<file path="config.mk">
export PLATFORM = ihp-sg13g2
export DESIGN_NAME = hex_display_scan
export DESIGN_NICKNAME = d
export VERILOG_FILES = /design/src/rtl/hex_display_scan.sv
export SDC_FILE = /design/constraint.sdc
export NUM_CORES = 1
export LEC_CHECK = 0
export BUFFER_PORTS_ARGS = -buffer_cell sg13g2_buf_1
export CAP_MARGIN = 20
export CORE_AREA = 18 18 138 141
export DETAILED_ROUTE_END_ITERATION = 12
export DIE_AREA = 0 0 156 159
export GPL_TIMING_DRIVEN = 0
export PLACE_DENSITY = 0.61
export SLEW_MARGIN = 40
export SYNTH_ARGS = -nofsm -noshare
export SYNTH_HDL_FRONTEND = slang
export SYNTH_SLANG_ARGS = --single-unit
</file>
<file path="constraint.sdc">
create_clock -name clk -period 1.6 [get_ports clk]
set_input_delay 0.24 -clock clk [delete_from_list [all_inputs] [get_ports clk]]
set_output_delay 0.24 -clock clk [all_outputs]
set_load 0.02 [all_outputs]
</file>
<file path="src/rtl/hex_display_scan.sv">
// ============================================================================
// Module   : hex_display_scan
// Purpose  : Multiplexed hex display scanner with frame-synchronous update
//            and optional leading-zero suppression.
// Revision : 1.0 - initial release
// ============================================================================
`default_nettype none

module hex_display_scan #(
  parameter int NDIG = 4,
  parameter int DIV  = 50000
) (
  input  logic                clk,
  input  logic                rst_n,
  input  logic                en,
  input  logic                load,
  input  logic [4*NDIG-1:0]   value,
  input  logic [NDIG-1:0]     dp,
  input  logic                lz,
  output logic [6:0]          seg,
  output logic                dp_n,
  output logic [NDIG-1:0]     an,
  output logic                pend
);

  localparam int CW = (DIV > 1) ? $clog2(DIV) : 1;
  localparam int IW = (NDIG > 1) ? $clog2(NDIG) : 1;
  localparam logic [CW-1:0] C_CNT_MAX = CW'(DIV - 1);
  localparam logic [IW-1:0] C_IDX_MAX = IW'(NDIG - 1);
  localparam logic [6:0]    C_SEG_OFF = 7'h7F;

  logic [CW-1:0]     count_q, count_d;
  logic [IW-1:0]     idx_q, idx_d;
  logic [4*NDIG-1:0] active_q, active_d, shadow_q, shadow_d;
  logic [NDIG-1:0]   active_dp_q, active_dp_d, shadow_dp_q, shadow_dp_d;
  logic              pend_q, pend_d;
  logic [6:0]        seg_q, seg_d;
  logic              dp_n_q, dp_n_d;
  logic [NDIG-1:0]   an_q, an_d;

  logic              tick, wrap;
  logic              upper_nz;
  logic [NDIG-1:0]   blank_vec;
  logic [3:0]        sel_nib;
  logic              sel_dp;
  logic              sel_blank;

  function automatic logic [6:0] hex_to_seg(input logic [3:0] n);
    case (n)
      4'h0: hex_to_seg = 7'h40;
      4'h1: hex_to_seg = 7'h79;
      4'h2: hex_to_seg = 7'h24;
      4'h3: hex_to_seg = 7'h30;
      4'h4: hex_to_seg = 7'h19;
      4'h5: hex_to_seg = 7'h12;
      4'h6: hex_to_seg = 7'h02;
      4'h7: hex_to_seg = 7'h78;
      4'h8: hex_to_seg = 7'h00;
      4'h9: hex_to_seg = 7'h10;
      4'hA: hex_to_seg = 7'h08;
      4'hB: hex_to_seg = 7'h03;
      4'hC: hex_to_seg = 7'h46;
      4'hD: hex_to_seg = 7'h21;
      4'hE: hex_to_seg = 7'h06;
      default: hex_to_seg = 7'h0E;
    endcase
  endfunction

  assign tick = en && (count_q == C_CNT_MAX);
  assign wrap = tick && (idx_q == C_IDX_MAX);

  // A digit is suppressible when it and every more-significant digit is zero.
  always_comb begin
    upper_nz  = 1'b0;
    blank_vec = '0;
    for (int k = NDIG - 1; k >= 0; k--) begin
      upper_nz     = upper_nz | (|active_q[4*k +: 4]);
      blank_vec[k] = lz && !upper_nz && (k != 0);
    end
  end

  always_comb begin
    sel_nib   = 4'h0;
    sel_dp    = 1'b0;
    sel_blank = 1'b0;
    for (int k = 0; k < NDIG; k++) begin
      if (idx_q == IW'(k)) begin
        sel_nib   = active_q[4*k +: 4];
        sel_dp    = active_dp_q[k];
        sel_blank = blank_vec[k];
      end
    end
  end

  always_comb begin
    count_d     = count_q;
    idx_d       = idx_q;
    active_d    = active_q;
    active_dp_d = active_dp_q;
    shadow_d    = shadow_q;
    shadow_dp_d = shadow_dp_q;
    pend_d      = pend_q;

    if (en) begin
      count_d = tick ? '0 : count_q + 1'b1;
    end
    if (tick) begin
      idx_d = wrap ? '0 : idx_q + 1'b1;
    end

    // Apply only at the frame boundary so a frame never mixes old and new data;
    // a coincident load re-arms pend with the fresh shadow contents.
    if (wrap && pend_q) begin
      active_d    = shadow_q;
      active_dp_d = shadow_dp_q;
      pend_d      = 1'b0;
    end
    if (load) begin
      shadow_d    = value;
      shadow_dp_d = dp;
      pend_d      = 1'b1;
    end

    if (!en || sel_blank) begin
      seg_d  = C_SEG_OFF;
      dp_n_d = 1'b1;
      an_d   = '1;
    end else begin
      seg_d  = hex_to_seg(sel_nib);
      dp_n_d = ~sel_dp;
      an_d   = ~(NDIG'(1) << idx_q);
    end
  end

  always_ff @(posedge clk or negedge rst_n) begin
    if (!rst_n) begin
      count_q     <= '0;
      idx_q       <= '0;
      active_q    <= '0;
      active_dp_q <= '0;
      shadow_q    <= '0;
      shadow_dp_q <= '0;
      pend_q      <= 1'b0;
      seg_q       <= C_SEG_OFF;
      dp_n_q      <= 1'b1;
      an_q        <= '1;
    end else begin
      count_q     <= count_d;
      idx_q       <= idx_d;
      active_q    <= active_d;
      active_dp_q <= active_dp_d;
      shadow_q    <= shadow_d;
      shadow_dp_q <= shadow_dp_d;
      pend_q      <= pend_d;
      seg_q       <= seg_d;
      dp_n_q      <= dp_n_d;
      an_q        <= an_d;
    end
  end

  assign seg  = seg_q;
  assign dp_n = dp_n_q;
  assign an   = an_q;
  assign pend = pend_q;

endmodule

`default_nettype wire

</file>
==> results.txt, run 1 <==
----------------------------------------------------
[Critical path]
  Kind of critical path ... flop to flop
  Arrival time at the worst endpoint ... ~1.7 ns
  Category of cells accounting for the largest share of critical-path delay ... buffers and inverters
  Library cell contributing the largest single delay on the critical path ... sg13g2_mux4_1
  Endpoint of the worst-slack reg-to-reg timing path ... seg[2]
  CP Max Fanout ... 8
  Slack of the worst reg-to-reg path ... between 0.1 and 0.15 ns
  Sort of element at the end of the critical path ... flop
  Cell depth of the worst flop-to-flop path ... 7
  Worst path buffer plus inverter count ... 4
  Cell-by-cell listing of the critical path ... buf_2 > buf_1 > mux4_1 > buf_2 > buf_1 > o21ai_1 > a221oi_1
  Crit path largest cell delay ... between 0.3 and 0.4 ns
  Startpoint of the worst-slack reg-to-reg timing path ... idx_q[1]
  CP Data Required Time ... 1.79 ns
  Sort of element at the start of the critical path ... flop

[Clock tree]
  Deepest clock path buffer count ... 2
  Insertion delay to the later sink of the worst-skew pair ... 0.33 ns
  Number of clock buffers inserted by TritonCTS ... 17
  Clock root buffer ... sg13g2_buf_4
  H-tree Lvls ... 4
  Post-CTS clock slew at the launch and capture registers of the worst setup and hold paths ... 0.03 ns
  CTS tree ... built
  Clock net sink count ... 71

[Global routing]
  Number of global-route vias before repair ... 2062
  Global-route wire length before repair ... 13100 um
  Antenna violations before repair ... 0
  Global router's overall resource usage ... 4.77%
  Global route overflow ... 0
  Pin count of the biggest net entering global routing ... 17

[Floorplanning]
  Placeable core area ... 0.0145 mm^2
  Initial standard-cell utilization of the core ... 39.0%
  Total Die Area ... 0.0248 mm^2
  Total I/O pin count ... 38
  Number of placement rows ... 32
  Width of the die ... about 160 um
  Height of the die ... 159 um
  Well-Tap Cells ... 0

[Detailed routing]
  Count of antenna-violating nets left after detailed routing ... 0
  Metal2 Wirelength ... around 4300 um
  Routed length on Metal3 ... ~3800 um
  Wire length on Metal4 ... 39 um
  DRC Markers ... 0
  DRC violation total after the first TritonRoute iteration ... 79
  Final routed wire length divided by cell count ... 24.9 um
  Overall routed net length ... 8180 um
  Number of iterations in the first detailed-routing pass ... 4
  Routed vias ... roughly 1900
  Vias per cell ... a little under 6

[STA]
  Clock Skew ... 0.00332 ns
  Pins over their fanout limit ... 1
  Hold Violations, Final ... 0
  Total setup violations reported at the end of the flow ... 0
  Clock period minus final worst setup slack ... 1.47 ns
  Setup TNS after final layout ... 0 ns
  Setup repair after global routing missed its margin ... false
  Final Max Tran Viols ... 0
  Final worst hold slack ... 0.0961 ns
  Worst max-slew margin expressed relative to the limit ... 87.8%
  Maximum clock frequency ... 679 MHz
  Period utilization ... 92.0%
  Worst-margin pin slew ... between 0.3 and 0.4 ns

[Worst hold path]
  Number of cells traversed by the worst hold path ... 2
  Launch point of the worst hold path ... value[6]
  Worst hold endpoint ... shadow_q[6]
  Hold Crit Class ... input port to flop

[Cells and area]
  Fraction of final layout cells with drive strength greater than 1 ... 8.84%
  Area delta synth->final ... 15.8%
  Net count, final ... 346
  Final core occ ... about 45%
  ANT cells ... 0

[Pwr]
  Areal power density over the cells ... 624 mW/mm^2
  Max rail drop VDD ... 4490 uV
  Leakage power ... 528 nW

[Synth]
  Syn avg cell area ... 23.4 um^2
  Dominant register cell in the synthesized netlist ... sg13g2_dfrbpq_1
  Count of distinct cell types in the synthesized netlist ... 26
  Net count after synthesis ... approximately 270
  Post-synthesis instance area ... between 0.005 and 0.006 mm^2
  Count of yosys warnings during synthesis ... 1
  Synthesized instance count ... 241
  Sequential share of the synthesized area ... 61.6%
  Synthesis-stage register bit count ... 71

[Placement]
  Global placer's final weighted congestion ... about 0.47
  Port Buffer Count ... 37
  Post-detailed-placement half-perimeter wirelength ... 6160 um

[Job]
  # Max-Cap Violations ... 0

[Outcome]
  Violated checks ... fanout limit
  Run status ... finished with violations

----------------------------------------------------
power by group:
part | total [mW] | internal (mW) | switching, mW
clock | 1.24 | 0.769 | 0.475
sequential | 2.64 | 2.56 | 0.0800
combinational | 0.189 | 0.102 | 0.0875
state kept, by name, indices dropped and copies added (netlist names):
register	flops
count_q	16
active_dp_q	4
idx_q	2
shadow_dp_q	4
dp_n	1
pend	1
an	4
shadow_q	16
seg	7
active_q	16
area by class of cell:
| class | count | area (um^2) |
|---|---|---|
| plain buffers | 9 | 103 |
| clock buffers | 17 | 392 |
| clock inverters | 9 | 49.0 |
| fillers | 852 | 7930 |
| inverters | 18 | 98.0 |
| multi-input cells | 143 | 1960 |
| flip-flops and latches | 71 | 3480 |
| repair buffers | 61 | 448 |
cell usage in the layout (no fill, tap or decap):
master / count
sg13g2_nand3_1: 10
sg13g2_xor2_1: 7
sg13g2_buf_4: 1
sg13g2_mux2_1: 41
sg13g2_buf_1: 62
sg13g2_nor3_2: 1
sg13g2_nand4_1: 7
sg13g2_nand3b_1: 1
sg13g2_and2_1: 2
sg13g2_nor2_1: 12
sg13g2_nor4_1: 3
sg13g2_nor4_2: 3
sg13g2_inv_1: 27
sg13g2_and4_1: 1
sg13g2_a22oi_1: 1
sg13g2_o21ai_1: 5
sg13g2_dfrbpq_1: 71
sg13g2_a21oi_1: 1
sg13g2_nor3_1: 9
sg13g2_a221oi_1: 3
sg13g2_buf_2: 6
sg13g2_mux4_1: 5
sg13g2_buf_8: 18
sg13g2_nand2_1: 10
sg13g2_nand2b_1: 5
sg13g2_xnor2_1: 11
sg13g2_nor2b_1: 5
stage by stage:
stage	power (mW)	std cells	cell area (um^2)	setup slack, ns
detailed placement	2.86	300	6070	-0.0743
floorplan	2.77	241	5640	0.391
global route	4.23	328	6530	0.0307
finish	4.08	328	6530	0.128
CTS	4.11	326	6510	0.0117
global placement	2.85	278	5910	-0.545
metal layers:
| metal | global-route usage, % | share of wire [%] | vias to the layer above |
|---|---|---|---|
| Metal2 | 11.6 | 53 | 831 |
| Metal5 | 0 | 0 | - |
| Metal4 | 0 | 0.48 | 0 |
| Metal1 | - | - | 1069 |
| Metal3 | 7.82 | 46 | 8 |
cell usage after synthesis, types with 7 or more instances:
cell	number	area [um^2]
sg13g2_mux2_1	41	744
sg13g2_xor2_1	7	102
sg13g2_dfrbpq_1	71	3480
sg13g2_nor2_1	12	87.1
sg13g2_xnor2_1	11	160
sg13g2_inv_1	18	98.0
sg13g2_nand4_1	7	76.2
sg13g2_nand2_1	10	72.6
sg13g2_nor3_1	9	81.6
sg13g2_nand3_1	10	90.7
timing repair:
item / CTS / global route
hold buffers: 0 / 0
setup buffers: 0 / 1
setup endpoints to repair: 0 / 16
resized for setup: 0 / 2
worst max path at each step:
stage | to | from | slack [ns] | depth (start not counted)
6_report | seg[2] | idx_q[1] | 0.13 | 7
5_1_grt | seg[0] | idx_q[1] | 0.03 | 8
4_1_cts | active_q[4] | count_q[12] | 0.01 | 6
3_5_place_dp | active_q[4] | en | -0.07 | 7
3_3_place_gp | shadow_q[9] | rst_n | -0.55 | 1
2_1_floorplan | active_q[13] | count_q[12] | 0.39 | 5
logic make-up after synthesis:
logic type / share of synthesized area, %
AO/OA/AOI/OAI: 1.93
buffers and inverters: 3.57
AND/OR/NAND/NOR: 11.7
flip-flops: 61.6
XOR/XNOR: 4.63
multiplexers: 16.6
Power figures use the tool's default switching activity.
==> run 2: changes to the inputs <==
--- a/config.mk
+++ b/config.mk
@@ -7,9 +7,9 @@
 export LEC_CHECK = 0
 export BUFFER_PORTS_ARGS = -buffer_cell sg13g2_buf_1
 export CAP_MARGIN = 20
-export CORE_AREA = 18 18 138 141
+export CORE_AREA = 24 24 144 147
 export DETAILED_ROUTE_END_ITERATION = 12
-export DIE_AREA = 0 0 156 159
+export DIE_AREA = 0 0 168 171
 export GPL_TIMING_DRIVEN = 0
 export PLACE_DENSITY = 0.61
 export SLEW_MARGIN = 40
==> results.txt, run 2 (synthesized netlist as in run 1, its figures left out) <==
----------------------------------------------------
[STA]
  Hold Violations, Final ... 0 (unchanged)
  Worst-margin pin slew ... 0.308 ns (was 0.306 ns)
  Worst Setup Slack, final ... 0.140 ns (was 0.128 ns)
  Clock period minus final worst setup slack ... 1.46 ns (was 1.47 ns)
  Period utilization ... 91.3% (was 92.0%)
  Pins over their fanout limit ... 1 (unchanged)
  Maximum clock frequency ... 685 MHz (was 679 MHz)
  Final Max Tran Viols ... 0 (unchanged)
  Setup repair after global routing missed its margin ... false (unchanged)
  Final worst hold slack ... 0.0966 ns (was 0.0961 ns)
  Clock Skew ... 0.00522 ns (was 0.00332 ns)
  Total setup violations reported at the end of the flow ... 0 (unchanged)
  Worst max-slew margin expressed relative to the limit ... 87.7% (was 87.8%)

[Pwr]
  Areal power density over the cells ... 623 mW/mm^2 (was 624 mW/mm^2)
  Switching share of total power ... 15.5% (was 15.8%)
  Internal power summed over all cells ... 3.43 mW (was 3.44 mW)
  Leakage power ... 506 nW (was 528 nW)
  Post-layout power ... 4.06 mW (was 4.08 mW)
  Comb pwr share ... 4.7% (was 4.6%)
  Sequential fraction of design power ... 65.0% (was 64.8%)
  Max rail drop VDD ... 5710 uV (was 4490 uV)
  Clock group share of total power ... 30.4% (was 30.5%)
  Net switching component of the power ... 0.628 mW (was 0.642 mW)

[Critical path]
  Sort of element at the start of the critical path ... flop (unchanged)
  Kind of critical path ... flop to flop (unchanged)
  Cell-by-cell listing of the critical path ... buf_2 > buf_1 > mux4_1 > buf_1 > buf_1 > nor2_1 > o21ai_1 > nor2b_1 > nor3_1 (was buf_2 > buf_1 > mux4_1 > buf_2 > buf_1 > o21ai_1 > a221oi_1)
  Arrival time at the worst endpoint ... 1.66 ns (was 1.67 ns)
  Startpoint of the worst-slack reg-to-reg timing path ... idx_q[0] (was idx_q[1])
  Crit path largest cell delay ... 0.24 ns (was 0.35 ns)
  Library cell contributing the largest single delay on the critical path ... sg13g2_dfrbpq_1 (was sg13g2_mux4_1)
  Critical path's most frequent cell ... sg13g2_buf_1
  Endpoint of the worst-slack reg-to-reg timing path ... seg[5] (was seg[2])
  Sort of element at the end of the critical path ... flop (unchanged)
  Slack of the worst reg-to-reg path ... 0.14 ns (was 0.13 ns)
  CP Max Fanout ... 8 (unchanged)
  Cell depth of the worst flop-to-flop path ... 9 (was 7)
  CP Data Required Time ... 1.80 ns (was 1.79 ns)

[Clock tree]
  Number of buffers added to fix hold violations after cts ... 0 (unchanged)
  Post-CTS clock slew at the launch and capture registers of the worst setup and hold paths ... 0.03 ns (about the same)
  Number of clock buffers inserted by TritonCTS ... 17 (unchanged)
  Clock net sink count ... 71 (unchanged)
  Insertion delay to the later sink of the worst-skew pair ... 0.33 ns (about the same)
  H-tree Lvls ... 4 (unchanged)
  CTS tree ... built (unchanged)
  Clock root buffer ... sg13g2_buf_4 (unchanged)
  Deepest clock path buffer count ... 2 (unchanged)

[Placement]
  Global placer's final weighted congestion ... 0.484 (was 0.473)
  Pre-CTS setup slack ... -0.0643 ns (was -0.0743 ns)
  Port Buffer Count ... 37 (unchanged)
  Number of instances in the placed design ... 300 (unchanged)
  Post-detailed-placement half-perimeter wirelength ... 6350 um (was 6160 um)

[Worst hold path]
  Hold Crit Class ... input port to flop (unchanged)
  Launch point of the worst hold path ... value[10] (was value[6])
  Worst hold endpoint ... shadow_q[10] (was shadow_q[6])
  Number of cells traversed by the worst hold path ... 2 (unchanged)

[Floorplanning]
  Height of the die ... 171 um (was 159 um)
  Total I/O pin count ... 38 (unchanged)
  Number of placement rows ... 31 (was 32)
  Well-Tap Cells ... 0 (unchanged)
  Initial standard-cell utilization of the core ... 40.1% (was 39.0%)
  Placeable core area ... 0.0141 mm^2 (was 0.0145 mm^2)
  Total Die Area ... 0.0287 mm^2 (was 0.0248 mm^2)
  Width of the die ... 168 um (was 156 um)

[Cells and area]
  Number of non-filler instances in the completed layout ... 327 (was 328)
  Largest registers ... active_q: 16 flops, count_q: 16 flops, shadow_q: 16 flops (unchanged)
  Most common cell after layout, fill and taps aside ... sg13g2_dfrbpq_1 (unchanged)
  ANT cells ... 0 (unchanged)
  Area of combinational cells with multiple inputs ... 0.00196 mm^2 (unchanged)
  Fraction of final layout cells with drive strength greater than 1 ... 9.17% (was 8.84%)
  Final core occ ... 46.4% (was 45.2%)
  Area delta synth->final ... 15.7% (was 15.8%)
  # fillers ... 813 (was 852)
  Sequential cell area ... 0.00348 mm^2 (unchanged)
  Net count, final ... 345 (was 346)
  Leading cell types in the layout, fill and taps excluded ... sg13g2_dfrbpq_1, sg13g2_buf_1, sg13g2_mux2_1 (unchanged)

[Detailed routing]
  Overall routed net length ... 8300 um (was 8180 um)
  DRC violation total after the first TritonRoute iteration ... 74 (was 79)
  DRC Markers ... 0 (unchanged)
  Final routed wire length divided by cell count ... 25.4 um (was 24.9 um)
  Number of iterations in the first detailed-routing pass ... 4 (unchanged)
  Routed vias ... 1887 (was 1908)
  Vias per cell ... 5.77 (was 5.82)
  Count of antenna-violating nets left after detailed routing ... 0 (unchanged)

[Outcome]
  Run status ... finished with violations (unchanged)
  Violated checks ... fanout limit (unchanged)

[Job]
  # Max-Cap Violations ... 0 (unchanged)

[Global routing]
  Pin count of the biggest net entering global routing ... 17 (unchanged)
  Global-route wire length before repair ... 13400 um (was 13100 um)
  Global router's overall resource usage ... 4.24% (was 4.77%)
  Number of global-route vias before repair ... 2130 (was 2062)
  Global route overflow ... 0 (unchanged)
  Antenna violations before repair ... 0 (unchanged)

----------------------------------------------------
run 2: changes by cell type in the layout (fill, tap and decap cells not counted):
| cell | delta |
|---|---|
| sg13g2_buf_1 | -2 |
| sg13g2_buf_2 | +1 |
run 2: power groups by stage:
stage	registers, mW	logic [mW]	clock network, mW
3_5_place_dp	2.67	0.192	0
5_1_grt	2.66	0.217	1.35
6_report	2.64	0.189	1.23
2_1_floorplan	2.64	0.127	0
4_1_cts	2.64	0.193	1.27
3_3_place_gp	2.67	0.179	0
run 2: layer usage:
metal   track usage [%]  routed length, um  up-vias
Metal1                -                  -     1068
Metal2             9.67               4190      806
Metal3             7.53               4070       13
Metal4                0                 48        0
Metal5                0                  0        -
run 2: repair_timing:
action	in CTS	in global routing
pin swaps	1	1
setup buffers	0	1
setup endpoints to repair	16	16
gates resized for setup	1	2
run 2: worst max-delay path by stage:
| stage | startpoint | endpoint | slack, ns | cells past startpoint |
|---|---|---|---|---|
| 2_1_floorplan | count_q[12] | active_q[13] | 0.39 | 5 |
| 3_3_place_gp | rst_n | seg[2] | -0.53 | 1 |
| 3_5_place_dp | en | active_q[4] | -0.06 | 7 |
| 4_1_cts | idx_q[1] | active_q[4] | 0.03 | 7 |
| 5_1_grt | idx_q[0] | seg[5] | 0.01 | 9 |
| 6_report | idx_q[0] | seg[5] | 0.14 | 9 |
run 2: worst max-delay path: cells and delay by family, from the launching register on:
family / cells / cell delay, ns
flip-flops: 1 / 0.24
AO/OA/AOI/OAI: 1 / 0.06
AND/OR/NAND/NOR: 3 / 0.25
multiplexers: 1 / 0.19
buffers and inverters: 4 / 0.58
run 2: metrics by stage:
step / instance area (um^2) / setup TNS (ns)
after CTS: 6510 / 0
after global routing: 6530 / 0
after global placement: 5910 / -36.49
final: 6530 / 0
after detailed placement: 6070 / -0.872
after floorplan: 5640 / 0
run 2: cell type report:
class	instances	share of cell area (%)
sequential	71	53.3
clock buffer	17	6.00
buffer	9	1.58
multi-input combinational	143	30.1
clock inverter	9	0.751
timing repair buffer	60	6.78
inverter	18	1.50
==> run 3: changes to the inputs <==
--- a/config.mk
+++ b/config.mk
@@ -11,7 +11,7 @@
 export DETAILED_ROUTE_END_ITERATION = 12
 export DIE_AREA = 0 0 168 171
 export GPL_TIMING_DRIVEN = 0
-export PLACE_DENSITY = 0.61
+export PLACE_DENSITY = 0.68
 export SLEW_MARGIN = 40
 export SYNTH_ARGS = -nofsm -noshare
 export SYNTH_HDL_FRONTEND = slang
==> results.txt, run 3 (synthesized netlist as in run 1, its figures left out) <==
----------------------------------------------------
[Outcome]
  Run status ... finished with violations (unchanged)
  Violated checks ... fanout limit (unchanged)

[Placement]
  Pre-CTS setup slack ... -0.0269 ns (was -0.0643 ns)
  Post-detailed-placement half-perimeter wirelength ... 6620 um (was 6350 um)
  Global placer's final weighted congestion ... 0.482 (was 0.484)
  Number of instances in the placed design ... 298 (was 300)
  Port Buffer Count ... 37 (unchanged)

[STA]
  Worst-margin pin slew ... 0.295 ns (was 0.308 ns)
  Clock Skew ... 0.00450 ns (was 0.00522 ns)
  Period utilization ... 92.6% (was 91.3%)
  Setup TNS after final layout ... 0 ns (unchanged)
  Worst max-slew margin expressed relative to the limit ... 88.2% (was 87.7%)
  Total setup violations reported at the end of the flow ... 0 (unchanged)
  Worst Setup Slack, final ... 0.118 ns (was 0.140 ns)
  Final Max Tran Viols ... 0 (unchanged)
  Clock period minus final worst setup slack ... 1.48 ns (was 1.46 ns)
  Hold Violations, Final ... 0 (unchanged)
  Maximum clock frequency ... 675 MHz (was 685 MHz)
  Setup repair after global routing missed its margin ... false (unchanged)
  Pins over their fanout limit ... 1 (unchanged)
  Final worst hold slack ... 0.0931 ns (was 0.0966 ns)

[Cells and area]
  Most common cell after layout, fill and taps aside ... sg13g2_dfrbpq_1 (unchanged)
  Area of combinational cells with multiple inputs ... 0.00196 mm^2 (unchanged)
  Area delta synth->final ... 15.5% (was 15.7%)
  ANT cells ... 0 (unchanged)
  # fillers ... 808 (was 813)
  Sequential cell area ... 0.00348 mm^2 (unchanged)
  Fraction of final layout cells with drive strength greater than 1 ... 8.59% (was 9.17%)
  Leading cell types in the layout, fill and taps excluded ... sg13g2_dfrbpq_1, sg13g2_buf_1, sg13g2_mux2_1 (unchanged)
  Largest registers ... active_q: 16 flops, count_q: 16 flops, shadow_q: 16 flops (unchanged)
  Number of non-filler instances in the completed layout ... 326 (was 327)
  Net count, final ... 344 (was 345)

[Detailed routing]
  Count of antenna-violating nets left after detailed routing ... 0 (unchanged)
  Overall routed net length ... 8600 um (was 8300 um)
  Final routed wire length divided by cell count ... 26.4 um (was 25.4 um)
  DRC violation total after the first TritonRoute iteration ... 86 (was 74)
  Number of iterations in the first detailed-routing pass ... 4 (unchanged)
  Vias per cell ... 5.96 (was 5.77)
  Routed vias ... 1942 (was 1887)
  DRC Markers ... 0 (unchanged)

[Pwr]
  Switching share of total power ... 15.8% (was 15.5%)
  Areal power density over the cells ... 626 mW/mm^2 (was 623 mW/mm^2)
  Comb pwr share ... 4.7% (about the same)
  Net switching component of the power ... 0.644 mW (was 0.628 mW)
  Clock group share of total power ... 30.6% (was 30.4%)
  Leakage power ... 508 nW (was 506 nW)
  Internal power summed over all cells ... 3.44 mW (was 3.43 mW)
  Max rail drop VDD ... 7280 uV (was 5710 uV)
  Sequential fraction of design power ... 64.7% (was 65.0%)

[Job]
  # Max-Cap Violations ... 0 (unchanged)

[Clock tree]
  Post-CTS clock slew at the launch and capture registers of the worst setup and hold paths ... 0.03 ns (about the same)
  Number of buffers added to fix hold violations after cts ... 0 (unchanged)
  H-tree Lvls ... 4 (unchanged)
  Deepest clock path buffer count ... 2 (unchanged)
  CTS tree ... built (unchanged)
  Number of clock buffers inserted by TritonCTS ... 17 (unchanged)
  Clock net sink count ... 71 (unchanged)
  Clock root buffer ... sg13g2_buf_4 (unchanged)
  Insertion delay to the later sink of the worst-skew pair ... 0.34 ns (was 0.33 ns)

[Critical path]
  Endpoint of the worst-slack reg-to-reg timing path ... active_q[7] (was seg[5])
  CP Max Fanout ... 8 (unchanged)
  Sort of element at the start of the critical path ... flop (unchanged)
  Sort of element at the end of the critical path ... flop (unchanged)
  Arrival time at the worst endpoint ... 1.70 ns (was 1.66 ns)
  CP Data Required Time ... 1.82 ns (was 1.80 ns)
  Cell depth of the worst flop-to-flop path ... 7 (was 9)
  Crit path largest cell delay ... 0.23 ns (was 0.24 ns)
  Kind of critical path ... flop to flop (unchanged)
  Slack of the worst reg-to-reg path ... 0.12 ns (was 0.14 ns)
  Library cell contributing the largest single delay on the critical path ... sg13g2_dfrbpq_1 (unchanged)
  Critical path's most frequent cell ... sg13g2_nor4_2 (was sg13g2_buf_1)
  Startpoint of the worst-slack reg-to-reg timing path ... count_q[12] (was idx_q[0])
  Cell-by-cell listing of the critical path ... nor4_2 > nand4_1 > nor4_2 > buf_2 > buf_8 > buf_1 > mux2_1 (was buf_2 > buf_1 > mux4_1 > buf_1 > buf_1 > nor2_1 > o21ai_1 > nor2b_1 > nor3_1)

[Global routing]
  Number of global-route vias before repair ... 2096 (was 2130)
  Pin count of the biggest net entering global routing ... 17 (unchanged)
  Global router's overall resource usage ... 4.40% (was 4.24%)
  Antenna violations before repair ... 0 (unchanged)
  Global route overflow ... 0 (unchanged)
  Global-route wire length before repair ... 13700 um (was 13400 um)

[Floorplanning]
  Total Die Area ... 0.0287 mm^2 (unchanged)
  Placeable core area ... 0.0141 mm^2 (unchanged)
  Initial standard-cell utilization of the core ... 40.1% (unchanged)
  Height of the die ... 171 um (unchanged)
  Number of placement rows ... 31 (unchanged)
  Well-Tap Cells ... 0 (unchanged)
  Width of the die ... 168 um (unchanged)
  Total I/O pin count ... 38 (unchanged)

[Worst hold path]
  Number of cells traversed by the worst hold path ... 2 (unchanged)
  Worst hold endpoint ... shadow_q[3] (was shadow_q[10])
  Hold Crit Class ... input port to flop (unchanged)
  Launch point of the worst hold path ... value[3] (was value[10])

----------------------------------------------------
run 3: layout make-up:
class	count	share of cell area, %
buffer	9	1.59
timing repair buffer	59	6.63
clock inverter	9	0.752
sequential	71	53.4
clock buffer	17	6.02
inverter	18	1.50
multi-input combinational	143	30.1
run 3: worst max-delay path: cells and delay by family, from the launching register on:
family	cells	cell delay (ns)
buf+inv	3	0.43
flops	1	0.23
mux	1	0.21
simple gates	3	0.50
run 3: timing repair:
item                       in CTS  in global routing
gates resized for setup         0                  1
setup endpoints to repair       0                 17
setup buffers                   0                  1
run 3: worst max path at each step:
stage,endpoint,depth (start not counted),startpoint
after floorplan,active_q[13],5,count_q[12]
after global placement,seg[3],1,rst_n
after detailed placement,active_dp_q[3],7,en
after CTS,active_q[7],6,count_q[12]
after global routing,seg[5],9,idx_q[0]
final,active_q[7],7,count_q[12]
run 3: power groups by stage:
stage / combinational [mW] / sequential, mW / clock, mW
after global routing: 0.216 / 2.66 / 1.35
final: 0.192 / 2.64 / 1.25
after floorplan: 0.127 / 2.64 / 0
after CTS: 0.195 / 2.64 / 1.28
after detailed placement: 0.192 / 2.67 / 0
after global placement: 0.179 / 2.67 / 0
run 3: per-layer routing:
layer | wire length, um | global-route usage (%)
Metal2 | 4460 | 10.7
Metal3 | 4050 | 7.26
Metal4 | 97 | 0
Metal5 | 0 | 0
run 3: stage by stage:
| stage | power (mW) | util [%] | area, um^2 |
|---|---|---|---|
| 4_1_cts | 4.11 | 46.2 | 6500 |
| 3_5_place_dp | 2.86 | 43.1 | 6060 |
| 3_3_place_gp | 2.85 | 42.0 | 5910 |
| 6_report | 4.08 | 46.3 | 6520 |
| 2_1_floorplan | 2.77 | - | 5640 |
| 5_1_grt | 4.22 | 46.3 | 6520 |
